File: src/rtl/lsu_mem_ctrl.sv
// lsu_mem_ctrl: load/store initiator between the execute stage and a
// word-organised data memory (combinational read, write on the clock edge).
// Byte/half/word requests become word-aligned accesses; sub-word loads are
// extracted and extended, and sub-word stores are done as read-modify-write.
//
// Ports:
//   clk_i, rst_i             clock, synchronous active-high reset
//   req_valid_i/req_ready_o  request handshake
//   req_we_i, req_size_i     store/load select, size (00 B, 01 H, 10 W, 11 illegal)
//   req_unsigned_i           zero-extend sub-word loads
//   req_addr_i, req_wdata_i  byte address, right-aligned store data
//   resp_valid_o/resp_err_o  one-cycle completion pulse and its error flag
//   resp_rdata_o             load result (0 for stores and errors)
//   mem_addr_o, mem_re_o, mem_we_o, mem_wdata_o, mem_rdata_i  memory side
module lsu_mem_ctrl #(
  parameter int ADDR_W = 32,
  parameter bit RMW_EN = 1'b1
) (
  input  logic              clk_i,
  input  logic              rst_i,
  input  logic              req_valid_i,
  output logic              req_ready_o,
  input  logic              req_we_i,
  input  logic [1:0]        req_size_i,
  input  logic              req_unsigned_i,
  input  logic [ADDR_W-1:0] req_addr_i,
  input  logic [31:0]       req_wdata_i,
  output logic              resp_valid_o,
  output logic              resp_err_o,
  output logic [31:0]       resp_rdata_o,
  output logic [ADDR_W-1:0] mem_addr_o,
  output logic              mem_re_o,
  output logic              mem_we_o,
  output logic [31:0]       mem_wdata_o,
  input  logic [31:0]       mem_rdata_i
);

  localparam logic [2:0] IDLE    = 3'd0;
  localparam logic [2:0] LOAD    = 3'd1;
  localparam logic [2:0] ST_WORD = 3'd2;
  localparam logic [2:0] RMW_RD  = 3'd3;
  localparam logic [2:0] RMW_WR  = 3'd4;
  localparam logic [2:0] RESP    = 3'd5;

  logic [2:0]        state;
  logic [2:0]        next_state;
  logic [1:0]        addr_lo;
  logic [1:0]        size_q;
  logic              uns_q;
  logic [15:0]       wdata_q;
  logic              accept;
  logic              acc_err;
  logic              resp_valid;
  logic              resp_err;
  logic [31:0]       resp_rdata;
  logic [ADDR_W-1:0] mem_addr;
  logic [31:0]       mem_wdata;

  // Pick the addressed lane out of a memory word and sign/zero-extend it.
  function automatic logic [31:0] extract(input logic [31:0] word, input logic [1:0] lo,
                                          input logic [1:0] size, input logic uns);
    logic [4:0]  shamt;
    logic [31:0] sh;
    logic [31:0] res;
    shamt = 5'd0;
    case (size)
      2'b00:   shamt = {lo, 3'b000};
      2'b01:   shamt = {lo[1], 4'b0000};
      default: shamt = 5'd0;
    endcase
    sh = word >> shamt;
    case (size)
      2'b00:   res = {{24{~uns & sh[7]}}, sh[7:0]};
      2'b01:   res = {{16{~uns & sh[15]}}, sh[15:0]};
      2'b10:   res = sh;
      default: res = 32'd0;
    endcase
    return res;
  endfunction

  // Replace the addressed byte/half lane of the old word with new store data.
  function automatic logic [31:0] merge(input logic [31:0] word, input logic [1:0] lo,
                                        input logic [1:0] size, input logic [15:0] data);
    logic [31:0] mask;
    logic [31:0] ins;
    case (size)
      2'b00: begin
        mask = 32'h0000_00FF << {lo, 3'b000};
        ins  = {24'd0, data[7:0]} << {lo, 3'b000};
      end
      2'b01: begin
        mask = 32'h0000_FFFF << {lo[1], 4'b0000};
        ins  = {16'd0, data} << {lo[1], 4'b0000};
      end
      default: begin
        mask = 32'd0;
        ins  = 32'd0;
      end
    endcase
    return (word & ~mask) | (ins & mask);
  endfunction

  assign req_ready_o = (state == IDLE) & ~rst_i;
  assign accept      = req_valid_i & req_ready_o;

  // Memory strobes are decoded from state and gated by reset so that no
  // write can slip out in a cycle where reset is asserted.
  assign mem_re_o = ~rst_i & ((state == LOAD) | (state == RMW_RD));
  assign mem_we_o = ~rst_i & ((state == ST_WORD) | (state == RMW_WR));

  assign resp_valid_o = resp_valid;
  assign resp_err_o   = resp_err;
  assign resp_rdata_o = resp_rdata;
  assign mem_addr_o   = mem_addr;
  assign mem_wdata_o  = mem_wdata;

  // Classify the incoming request as misaligned, illegal or disallowed.
  always_comb begin
    acc_err = 1'b0;
    if (req_size_i == 2'b11) begin
      acc_err = 1'b1;
    end else if ((req_size_i == 2'b01) && req_addr_i[0]) begin
      acc_err = 1'b1;
    end else if ((req_size_i == 2'b10) && (req_addr_i[1:0] != 2'b00)) begin
      acc_err = 1'b1;
    end else if (req_we_i && (req_size_i != 2'b10) && (RMW_EN == 1'b0)) begin
      acc_err = 1'b1;
    end else begin
      acc_err = 1'b0;
    end
  end

  // Next-state decode for the access sequencer.
  always_comb begin
    next_state = state;
    case (state)
      IDLE: begin
        if (!accept)                  next_state = IDLE;
        else if (acc_err)             next_state = RESP;
        else if (!req_we_i)           next_state = LOAD;
        else if (req_size_i == 2'b10) next_state = ST_WORD;
        else                          next_state = RMW_RD;
      end
      LOAD:    next_state = RESP;
      ST_WORD: next_state = RESP;
      RMW_RD:  next_state = RMW_WR;
      RMW_WR:  next_state = RESP;
      RESP:    next_state = IDLE;
      default: next_state = IDLE;
    endcase
  end

  // State, captured request fields and all registered outputs.
  always_ff @(posedge clk_i) begin
    if (rst_i) begin
      state      <= IDLE;
      addr_lo    <= 2'b00;
      size_q     <= 2'b00;
      uns_q      <= 1'b0;
      wdata_q    <= 16'd0;
      resp_valid <= 1'b0;
      resp_err   <= 1'b0;
      resp_rdata <= 32'd0;
      mem_addr   <= '0;
      mem_wdata  <= 32'd0;
    end else begin
      state      <= next_state;
      resp_valid <= (next_state == RESP);
      if (accept) begin
        addr_lo <= req_addr_i[1:0];
        size_q  <= req_size_i;
        uns_q   <= req_unsigned_i;
        wdata_q <= req_wdata_i[15:0];
        // Error requests never touch memory, so the memory address holds.
        if (!acc_err) begin
          mem_addr <= {req_addr_i[ADDR_W-1:2], 2'b00};
        end
        if (!acc_err && req_we_i && (req_size_i == 2'b10)) begin
          mem_wdata <= req_wdata_i;
        end
      end
      case (state)
        IDLE: begin
          if (accept && acc_err) begin
            resp_err   <= 1'b1;
            resp_rdata <= 32'd0;
          end
        end
        LOAD:    resp_rdata <= extract(mem_rdata_i, addr_lo, size_q, uns_q);
        ST_WORD: resp_rdata <= 32'd0;
        // The merged word is built from the old word read in this cycle.
        RMW_RD:  mem_wdata <= merge(mem_rdata_i, addr_lo, size_q, wdata_q);
        RMW_WR:  resp_rdata <= 32'd0;
        RESP:    resp_err <= 1'b0;
        default: resp_err <= 1'b0;
      endcase
    end
  end

endmodule

File: config.mk
export PLATFORM = asap7
export DESIGN_NAME = lsu_mem_ctrl
export DESIGN_NICKNAME = d
export VERILOG_FILES = /design/src/rtl/lsu_mem_ctrl.sv
export SDC_FILE = /design/constraint.sdc
export NUM_CORES = 1
export LEC_CHECK = 0
export BUFFER_PORTS_ARGS = -buffer_cell BUFx4_ASAP7_75t_R
export CAP_MARGIN = 20
export CORE_AREA = 1.5 1.5 14 19.1
export CORNER = WC
export DETAILED_ROUTE_END_ITERATION = 10
export DIE_AREA = 0 0 15.5 20.6
export PLACE_DENSITY = 0.84
export SLEW_MARGIN = 20
export SYNTH_ARGS = -nofsm -noshare
export SYNTH_HDL_FRONTEND = slang
export SYNTH_SLANG_ARGS = --single-unit
File: constraint.sdc
# times in ps, capacitances in fF
create_clock -name clk_i -period 430 [get_ports clk_i]
set_input_delay 0 -clock clk_i [delete_from_list [all_inputs] [get_ports clk_i]]
set_output_delay 0 -clock clk_i [all_outputs]
set_load 5 [all_outputs]
==> results_dict.tcl, run 1 <==
set metrics [dict create \
    fin_hold_ws_ps 5.21 \
    drt_first_pass_iters 5 \
    cts_sinks 120 \
    async_flop_share_pct 0 \
    syn_inst 800 \
    drt_iter0_markers 256 \
    dp.cells 1055 \
    clk_latency_ps 122 \
    yosysUniqueCellTypes 34 \
    rsz0062_at_grt "yes" \
    fp-row-count 64 \
    failed_checks "setup timing" \
    status "finished, violations left" \
    hold_path.class "input pin to flip-flop" \
    whs_path_depth 5 \
    startpoint_type "flip-flop" \
    setup_ws_ps -4.32 \
    ys_warn_count 1 \
    io_pins 204 \
    synth-seq-area-share_pct 36.5 \
    drive_above_1_share_pct 57.9 \
    port_buffers 201 \
    clk_path_buf_depth 2 \
    period_share_pct 101 \
    syn_area_um2 95.8 \
    grt_pass1_vias 8576 \
    cts_made_buffers 17 \
    die_x_um 15.5 \
    place_hpwl_um 2030 \
    max_freq_mhz 2300 \
    synth-xor-area-share_pct 0.335 \
    mostFrequentLayoutCell "BUFx2" \
    r2r_slack_ps -4 \
    nets 1309 \
    synth_adder_area_share_pct 0.137 \
    p_per_area_nw_per_um2 6490 \
    grt_pass1_wl_um 4490 \
    tns_ps -5.46 \
    vdd_drop_max_mv 2.43 \
    path_max_fanout 62 \
    max-slew-margin-rel_pct 31.1 \
    wirelength_um 3090 \
    grt_max_degree 63 \
    syn_avg_cell_area_um2 0.120 \
    synth_comb_area_leader "compound AO/OA/AOI/OAI gates" \
    final_cell_mix "BUFx2 (278), BUFx4 (203), DFFHQNx1 (120)" \
    coreArea_um2 216 \
    gp_congestion 0.570 \
    tightestPinTransition_ps 220 \
    cts-root-buf "BUFx4" \
    grt.total_usage_pct 11.0 \
    rr_endpoint "mem_addr_o[31]" \
    initial_core_util_pct 44.5 \
    critPathCaptureType "flip-flop" \
    ff2ff_path_depth 7 \
    required_ps 541 \
    critPathKind "flip-flop to flip-flop" \
    regToRegStartpoint "state[0]" \
    cts_tree "built" \
    wl_per_cell_um 2.29 \
    routed_via_density 7.05 \
    skew_ps 6.85 \
    area_growth_pct 46.9 \
    drtAntennaViolNets 0 \
    drc_errors 0 \
    die-area_um2 319 \
    drv_slew 0 \
    hold_viol 0 \
    antenna_cells 0 \
    postLayoutCoreUtil_pct 65.3 \
    setup_violations 2 \
    fp.dieH_um 20.6 \
    vias 9491 \
    overflow 0 \
    synth_compound_area_share_pct 30.3 \
    htreeDepth 4 \
    instances_no_fill 1347 \
    maxCapViolations 0 \
    leakage_uw 2.09 \
    crit_arrival_ps 546 \
    synthFlopType "DFFHQNx1" \
    endpoint "mem_addr_o[31]" \
    ys_ff_latch 120 \
    synthSimpleGateAreaFrac_pct 17.7 \
    clkTransAtPathRegs_ps 21 \
    period_needed_ps 434 \
    crit_path_start "state[0]" \
]
Yosys cell counts, types with 4 or more instances:
cell,number,share of area (%)
DFFHQNx1,120,37
INVx1,113,5.2
BUFx2,104,7.9
OR3x1,58,5.3
OA211x2,50,6.1
AO21x1,43,3.9
OA21x2,43,4.6
AND2x2,41,3.7
NOR2x1,34,3.1
AO32x1,31,3.8
AO221x1,30,4.6
OAI21x1,23,2.8
NAND2x1,20,1.8
AND3x1,19,1.7
BUFx3,11,1.0
OR2x2,9,0.82
AND4x1,8,0.85
AOI21x1,8,0.97
AO222x2,7,1.3
OA22x2,5,0.76
AO22x1,4,0.55
worst max-delay path, stage by stage (launching register included):
cell      delay [ps]
DFFHQNx1          84
BUFx3             37
NAND3x2           14
OR3x1             52
BUFx8             63
OR3x1             61
BUFx2             31
OA211x2           52
report_power, final:
group	leakage (µW)	switching, µW	internal (µW)
clock	0.110	106	197
sequential	0.313	17.9	303
combinational	1.67	140	147
flip-flops by register name, indices dropped and copies added (netlist names):
name          flops
state             3
resp_err_o        1
resp_rdata_o     32
resp_valid_o      1
wdata_q          16
addr_lo           2
size_q            2
uns_q             1
mem_wdata_o      32
mem_addr_o       30
layout make-up:
class	count	area, µm²
inverters	115	5.16
clock buffers	29	5.31
flip-flops and latches	120	35.0
clock inverters	3	0.219
well taps	128	3.73
tie cells	2	0.0875
fillers	908	74.8
repair buffers	504	44.3
multi-input cells	446	47.0
per-stage QoR:
| stage | instance area [µm²] | setup slack (ps) | total power, µW |
|---|---|---|---|
| after floorplan | 96.3 | -10.3 | 510 |
| after global placement | 116 | 8.38 | 572 |
| after detailed placement | 116 | 0.677 | 574 |
| after CTS | 137 | 0.203 | 900 |
| after global routing | 141 | -10.9 | 935 |
| final | 141 | -4.32 | 913 |
worst min path at each step:
stage | startpoint | to | slack [ps]
6_report | req_wdata_i[14] | wdata_q[14] | 5
5_1_grt | req_addr_i[10] | mem_addr_o[10] | 0.3
4_1_cts | mem_rdata_i[21] | resp_rdata_o[21] | -15
3_5_place_dp | req_we_i | state[1] | 51
3_3_place_gp | req_we_i | state[1] | 51
2_1_floorplan | req_we_i | state[1] | 11
logic make-up after synthesis:
logic type / after synthesis
AO/OA/AOI/OAI: 250
XOR/XNOR: 2
adder cells (fa/ha/maj): 1
buffers and inverters: 235
flip-flops: 120
other: 1
AND/OR/NAND/NOR: 191
layer usage:
metal / wire [µm] / track usage, % / vias to the layer above / part of all wire (%)
M7: 0 / 0 / - / 0
M6: 0 / 0 / 0 / 0
M5: 188 / 4.53 / 0 / 6.1
M4: 415 / 4.76 / 182 / 13
M3: 1590 / 23.4 / 887 / 51
M2: 896 / 20.6 / 4880 / 29
M1: - / - / 3542 / -
repair_timing:
item	4_1_cts	5_1_grt
pin swaps	0	20
cloned	0	4
hold buffers	218	29
endpoints found under the setup margin	9	53
setup buffers	1	8
endpoints found under the hold margin	117	29
gates resized for setup	2	12
Note: power is estimated with default switching activity, not from simulation.
==> inputs of run 2 (changes only) <==
--- a/config.mk
+++ b/config.mk
@@ -5,13 +5,14 @@
 export SDC_FILE = /design/constraint.sdc
 export NUM_CORES = 1
 export LEC_CHECK = 0
+export ABC_AREA = 1
 export BUFFER_PORTS_ARGS = -buffer_cell BUFx4_ASAP7_75t_R
 export CAP_MARGIN = 20
-export CORE_AREA = 1.5 1.5 14 19.1
+export CORE_AREA = 1.5 1.5 17.3 17.5
 export CORNER = WC
 export DETAILED_ROUTE_END_ITERATION = 10
-export DIE_AREA = 0 0 15.5 20.6
-export PLACE_DENSITY = 0.84
+export DIE_AREA = 0 0 18.8 19
+export PLACE_DENSITY = 0.83
 export SLEW_MARGIN = 20
 export SYNTH_ARGS = -nofsm -noshare
 export SYNTH_HDL_FRONTEND = slang
==> run 2 against run 1 <==
  * The run now ends clean
  * Critical path depth is 3 higher
  * Setup slack better by 8.2 ps
  * Global-route usage is 0.29 points lower
  * Cell area is 16% higher
  * Non-clock buffer count is 42 higher
  * Wire length is 5.5% higher
  * Sequential power hardly changed
  * Core utilization is 0.54 points higher
  * Via count is 6.5% higher
  * Largest cell class unchanged
  * Highest routed layer unchanged
==> results_dict.tcl, run 2 <==
set metrics [dict create \
    multi_input_area_um2 63.7 \
    rsz0062_at_grt "yes" \
    path_max_fanout 6 \
    startpoint_type "flip-flop" \
    cts_made_buffers 17 \
    fp.dieH_um 19 \
    gp_congestion 0.577 \
    vdd_drop_max_mv 2.60 \
    antenna_cells 0 \
    synth_commonest_cells "NAND2x1 (156), INVx1 (134), DFFHQNx1 (120)" \
    area_growth_pct 46.7 \
    critPathCaptureType "flip-flop" \
    grt_max_degree 43 \
    instances_no_fill 1584 \
    cts_sinks 120 \
    vias 10100 \
    postLayoutCoreUtil_pct 65.8 \
    grt_pass1_vias 9713 \
    syn_area_um2 111 \
    ys_ff_latch 120 \
    maxCapViolations 0 \
    clkTransAtPathRegs_ps 25 \
    fillers 1185 \
    final-seq-area_um2 35.0 \
    status "finished, final reports clean" \
    setup_violations 0 \
    ff2ff_path_depth 10 \
    drt_first_pass_iters 4 \
    coreArea_um2 247 \
    period_share_pct 99.1 \
    mostFrequentLayoutCell "BUFx2" \
    period_needed_ps 426 \
    syn_avg_cell_area_um2 0.115 \
    dp.cells 1255 \
    drc_errors 0 \
    drv_slew 0 \
    synthMostInstantiatedCell "NAND2x1" \
    synth-seq-area-share_pct 31.6 \
    htreeDepth 4 \
    hp-start "req_size_i[1]" \
    max-slew-margin-rel_pct 39.1 \
    setup_ws_ps 3.85 \
    post-place-ws_ps -13.5 \
    synthFlopType "DFFHQNx1" \
    nets 1558 \
    crit_arrival_ps 528 \
    die_x_um 18.8 \
    hold_path.class "input pin to flip-flop" \
    overflow 0 \
    r2r_slack_ps 4 \
    whs_path_depth 6 \
    initial_core_util_pct 44.9 \
    max_freq_mhz 2350 \
    required_ps 531 \
    tightestPinTransition_ps 195 \
    grt_pass1_wl_um 4920 \
    final_cell_mix "BUFx2 (316), BUFx4 (201), NAND2x1 (154)" \
    drtAntennaViolNets 0 \
    fp-row-count 58 \
    routed_via_density 6.38 \
    cts-root-buf "BUFx4" \
    syn_inst 962 \
    whs_endpoint "state[0]" \
    async_flop_share_pct 0 \
    leakage_uw 2.31 \
    place_hpwl_um 2270 \
    die-area_um2 357 \
    synth_top_area_cell "DFFHQNx1" \
    wl_per_cell_um 2.06 \
    drt_iter0_markers 173 \
    drive_above_1_share_pct 44.8 \
    skew_ps 9.50 \
    io_pins 204 \
    clk_path_buf_depth 2 \
    p_per_area_nw_per_um2 6210 \
    regToRegStartpoint "state[0]" \
    ys_warn_count 1 \
    rr_endpoint "resp_rdata_o[13]" \
    hold_viol 0 \
    power.total_uw 1010 \
    grt.total_usage_pct 10.7 \
    clk_latency_ps 124 \
    synthTopCellsByArea "DFFHQNx1 (32%), NAND2x1 (12%), OAI21x1 (12%)" \
    port_buffers 201 \
    critPathKind "flip-flop to flip-flop" \
    wirelength_um 3260 \
    cts_tree "built" \
    fin_hold_ws_ps 3.58 \
    yosysUniqueCellTypes 25 \
    synth_top_area_share_pct 31.6 \
]
[run 2: cell types whose count changed in the layout (fill, tap and decap cells not counted), sizes merged, moves of 10 or more]
cell / before / now
AND2: 41 / 14
AND3: 19 / 29
AO221: 30 / 0
AO32: 31 / 0
AOI21: 8 / 92
BUF: 533 / 566
INV: 118 / 143
NAND2: 21 / 158
NOR2: 34 / 115
OA211: 50 / 9
OAI21: 23 / 110
OR3: 58 / 3
[run 2: through the flow]
stage,TNS [ps],cell area (µm²)
2_1_floorplan,-30.2,111
3_3_place_gp,-0.583,133
3_5_place_dp,-182,133
4_1_cts,0,159
5_1_grt,-56.6,163
6_report,0,163
[run 2: where the power goes]
| part | leakage (µW) | switching [µW] | internal (µW) |
|---|---|---|---|
| Combinational | 1.88 | 206 | 155 |
| Sequential | 0.312 | 16.5 | 303 |
| Clock | 0.118 | 137 | 189 |
[run 2: final cells by class]
cell class | count | area share [%]
sequential | 120 | 21.5
clock buffer | 20 | 2.74
multi-input combinational | 631 | 39.2
clock inverter | 12 | 1.62
timing repair buffer | 546 | 29.1
inverter | 137 | 3.76
tap | 116 | 2.08
tie | 2 | 0.0538
[run 2: kinds of logic (layout without fill, tap and decap cells)]
logic type / after synthesis / count (layout) / share of synthesized area [%]
DFF: 120 / 120 / 31.6
other: 1 / 2 / 0.0395
and+or+nand+nor: 330 / 330 / 27.2
AOI/OAI and AO/OA: 301 / 301 / 30.1
buffers and inverters: 210 / 715 / 11.0
[run 2: worst max-delay path by stage]
stage	from	to	slack, ps
after floorplan	state[2]	resp_rdata_o[12]	-2
after global placement	state[1]	mem_wdata_o[8]	-0.5
after detailed placement	state[1]	mem_wdata_o[9]	-13
after CTS	state[0]	resp_rdata_o[22]	3
after global routing	size_q[1]	mem_wdata_o[24]	-5
final	state[0]	resp_rdata_o[13]	4
[run 2: routing by layer]
metal	global-route usage, %	vias up	routed length (µm)
M5	4.50	0	215
M7	0	-	0
M6	0	0	0
M3	22.2	640	1630
M1	-	4026	-
M2	22.5	5269	1100
M4	2.91	177	303
[run 2: timing repair]
action                                 CTS  global route
gates cloned                             0             3
pin swaps                                0             7
hold buffers                           259            23
setup buffers                            2            10
setup endpoints to repair               33            63
endpoints found under the hold margin  117            17
gates resized for setup                  3            14
[run 2: critical path, stage by stage, from the launching register on]
cell and delay [ps]:
DFFHQNx1 102, BUFx3 47, AOI21x1 28, INVx2 19, AOI21x1 27, OAI21x1 29
AOI21x1 24, BUFx6f 40, BUFx3 41, NAND2x1 20, NAND2x1 20
==> inputs of run 3 (changes only) <==
--- a/config.mk
+++ b/config.mk
@@ -8,11 +8,12 @@
 export ABC_AREA = 1
 export BUFFER_PORTS_ARGS = -buffer_cell BUFx4_ASAP7_75t_R
 export CAP_MARGIN = 20
-export CORE_AREA = 1.5 1.5 17.3 17.5
+export CORE_AREA = 1.5 1.5 16.5 16.7
 export CORNER = WC
 export DETAILED_ROUTE_END_ITERATION = 10
-export DIE_AREA = 0 0 18.8 19
-export PLACE_DENSITY = 0.83
+export DIE_AREA = 0 0 18 18.2
+export MAX_ROUTING_LAYER = M5
+export PLACE_DENSITY = 0.89
 export SLEW_MARGIN = 20
 export SYNTH_ARGS = -nofsm -noshare
 export SYNTH_HDL_FRONTEND = slang
==> run 3 against run 2 <==
  * The run now ends with setup timing unresolved
  * Wire length rose by 26%
  * First-iteration DRC count rose by 25%
  * Global-route usage rose by 5.7 points
  * Largest cell class unchanged
==> results_dict.tcl, run 3 (same netlist as run 2, synthesis figures left out) <==
set metrics [dict create \
    final_cell_mix "BUFx2 (324), BUFx4 (202), NAND2x1 (151)" \
    p_int_uw 645 \
    nets 1574 \
    cts_sinks 120 \
    wl_per_cell_um 2.57 \
    tightestPinTransition_ps 241 \
    status "finished, violations left" \
    setup_ws_ps -15.8 \
    r2r_slack_ps -16 \
    grt_max_degree 52 \
    critPathCaptureType "flip-flop" \
    path_max_fanout 8 \
    drive_above_1_share_pct 45.8 \
    rsz0062_at_grt "yes" \
    drc_errors 0 \
    critPathKind "flip-flop to flip-flop" \
    p_comb_share_pct 37.0 \
    max_freq_mhz 2240 \
    cts_tree "built" \
    rr_endpoint "mem_addr_o[4]" \
    antenna_cells 0 \
    hp-start "req_wdata_i[19]" \
    mostFrequentLayoutCell "BUFx2" \
    routed_via_density 7.02 \
    regToRegStartpoint "state[1]" \
    p_per_area_nw_per_um2 6240 \
    die_x_um 18 \
    clk_path_buf_depth 2 \
    coreArea_um2 222 \
    htreeDepth 4 \
    fp-row-count 55 \
    period_share_pct 104 \
    initial_core_util_pct 49.9 \
    period_needed_ps 446 \
    hold_path.class "input pin to flip-flop" \
    maxCapViolations 0 \
    cts_made_buffers 17 \
    failed_checks "setup timing" \
    seq_power_share_pct 31.5 \
    io_pins 204 \
    overflow 0 \
    whs_path_depth 7 \
    p_sw_uw 379 \
    startpoint_type "flip-flop" \
    vdd_drop_max_mv 3.89 \
    die-area_um2 328 \
    skew_ps 9.77 \
    netSwitchingFraction_pct 36.9 \
    hold_viol 0 \
    gp_congestion 0.661 \
    wirelength_um 4090 \
    vias 11200 \
    power.total_uw 1030 \
    drv_slew 0 \
    required_ps 551 \
    area_growth_pct 48.4 \
    leakage_uw 2.35 \
    post-place-ws_ps -7.86 \
    drt_first_pass_iters 4 \
    pwr-share-clk_pct 31.6 \
    max-slew-margin-rel_pct 24.6 \
    tns_ps -590 \
    fp.dieH_um 18.2 \
    grt.total_usage_pct 16.4 \
    grt_pass1_vias 9852 \
    drt_iter0_markers 216 \
    place_hpwl_um 2260 \
    ff2ff_path_depth 11 \
    clk_latency_ps 127 \
    crit_arrival_ps 567 \
    cts-root-buf "BUFx4" \
    place_area_um2 133 \
    clkTransAtPathRegs_ps 27 \
    port_buffers 201 \
    drtAntennaViolNets 0 \
    setup_violations 80 \
    whs_endpoint "mem_wdata_o[19]" \
    grt_pass1_wl_um 5210 \
    fin_area_um2 164 \
]
-- run 3: cell count changes in the layout (fill, tap and decap cells not counted), moves of 2 or more --
cell / before / now
BUFx2: 316 / 324
BUFx3: 7 / 11
BUFx10: 18 / 21
BUFx5: 7 / 4
NAND2x1: 154 / 151
NAND2x2: 4 / 7
BUFx12f: 0 / 2
BUFx4f: 2 / 4
-- run 3: layout make-up --
| cell class | instances | area, µm² |
|---|---|---|
| well taps | 110 | 3.21 |
| tie cells | 2 | 0.0875 |
| clock inverters | 13 | 2.70 |
| fillers | 849 | 57.7 |
| multi-input cells | 631 | 63.9 |
| inverters | 137 | 6.11 |
| flip-flops and latches | 120 | 35.0 |
| repair buffers | 562 | 49.2 |
| clock buffers | 19 | 4.24 |
-- run 3: metal layers --
metal | wire [µm] | up-vias | share of wire (%) | track usage (%)
M6 | 0 | 0 | 0 | -
M4 | 487 | 274 | 12 | 3.56
M5 | 361 | 0 | 8.8 | 4.46
M7 | 0 | - | 0 | -
M1 | - | 4058 | - | -
M2 | 1170 | 5738 | 29 | 25.2
M3 | 2070 | 1124 | 51 | 27.7
-- run 3: worst max path at each step --
stage / from / to / slack (ps) / depth (start not counted)
2_1_floorplan: state[2] / resp_rdata_o[12] / -2 / 8
5_1_grt: state[1] / resp_rdata_o[9] / -25 / 11
3_5_place_dp: size_q[1] / resp_rdata_o[29] / -8 / 8
4_1_cts: size_q[1] / resp_rdata_o[4] / 5 / 9
3_3_place_gp: size_q[1] / resp_rdata_o[31] / 0.9 / 8
6_report: state[1] / mem_addr_o[4] / -16 / 11
-- run 3: stage by stage --
step	cells	hold slack (ps)	util, %
finish	1594	6.80	74.0
floorplan	963	9.01	-
detailed placement	1244	52.8	59.7
CTS	1536	-27.8	71.4
global route	1594	2.89	74.0
global placement	1244	52.1	59.7
-- run 3: power by group through the flow --
stage	clock network, µW	logic [µW]	registers (µW)
floorplan	0	231	327
global placement	0	305	330
detailed placement	0	307	330
CTS	319	344	321
global route	331	390	324
finish	324	379	323
-- run 3: critical path, stage by stage, from the launching register on --
cell      delay (ps)
DFFHQNx1          93
BUFx6f            39
NAND2x2           19
NOR2x2            31
NAND3x2           33
BUFx6f            39
INVx2             18
NAND2x2           30
BUFx10            47
AOI21x1           16
OA21x2            40
BUFx2             30
-- run 3: what timing repair did --
action                                  in CTS  in global routing
hold endpoints to repair                   116                 28
gates cloned                                 0                  6
gates resized for setup                      1                 39
pin swaps                                    0                  4
setup buffers                                3                 15
hold buffers                               257                 37
endpoints found under the setup margin      24                 91
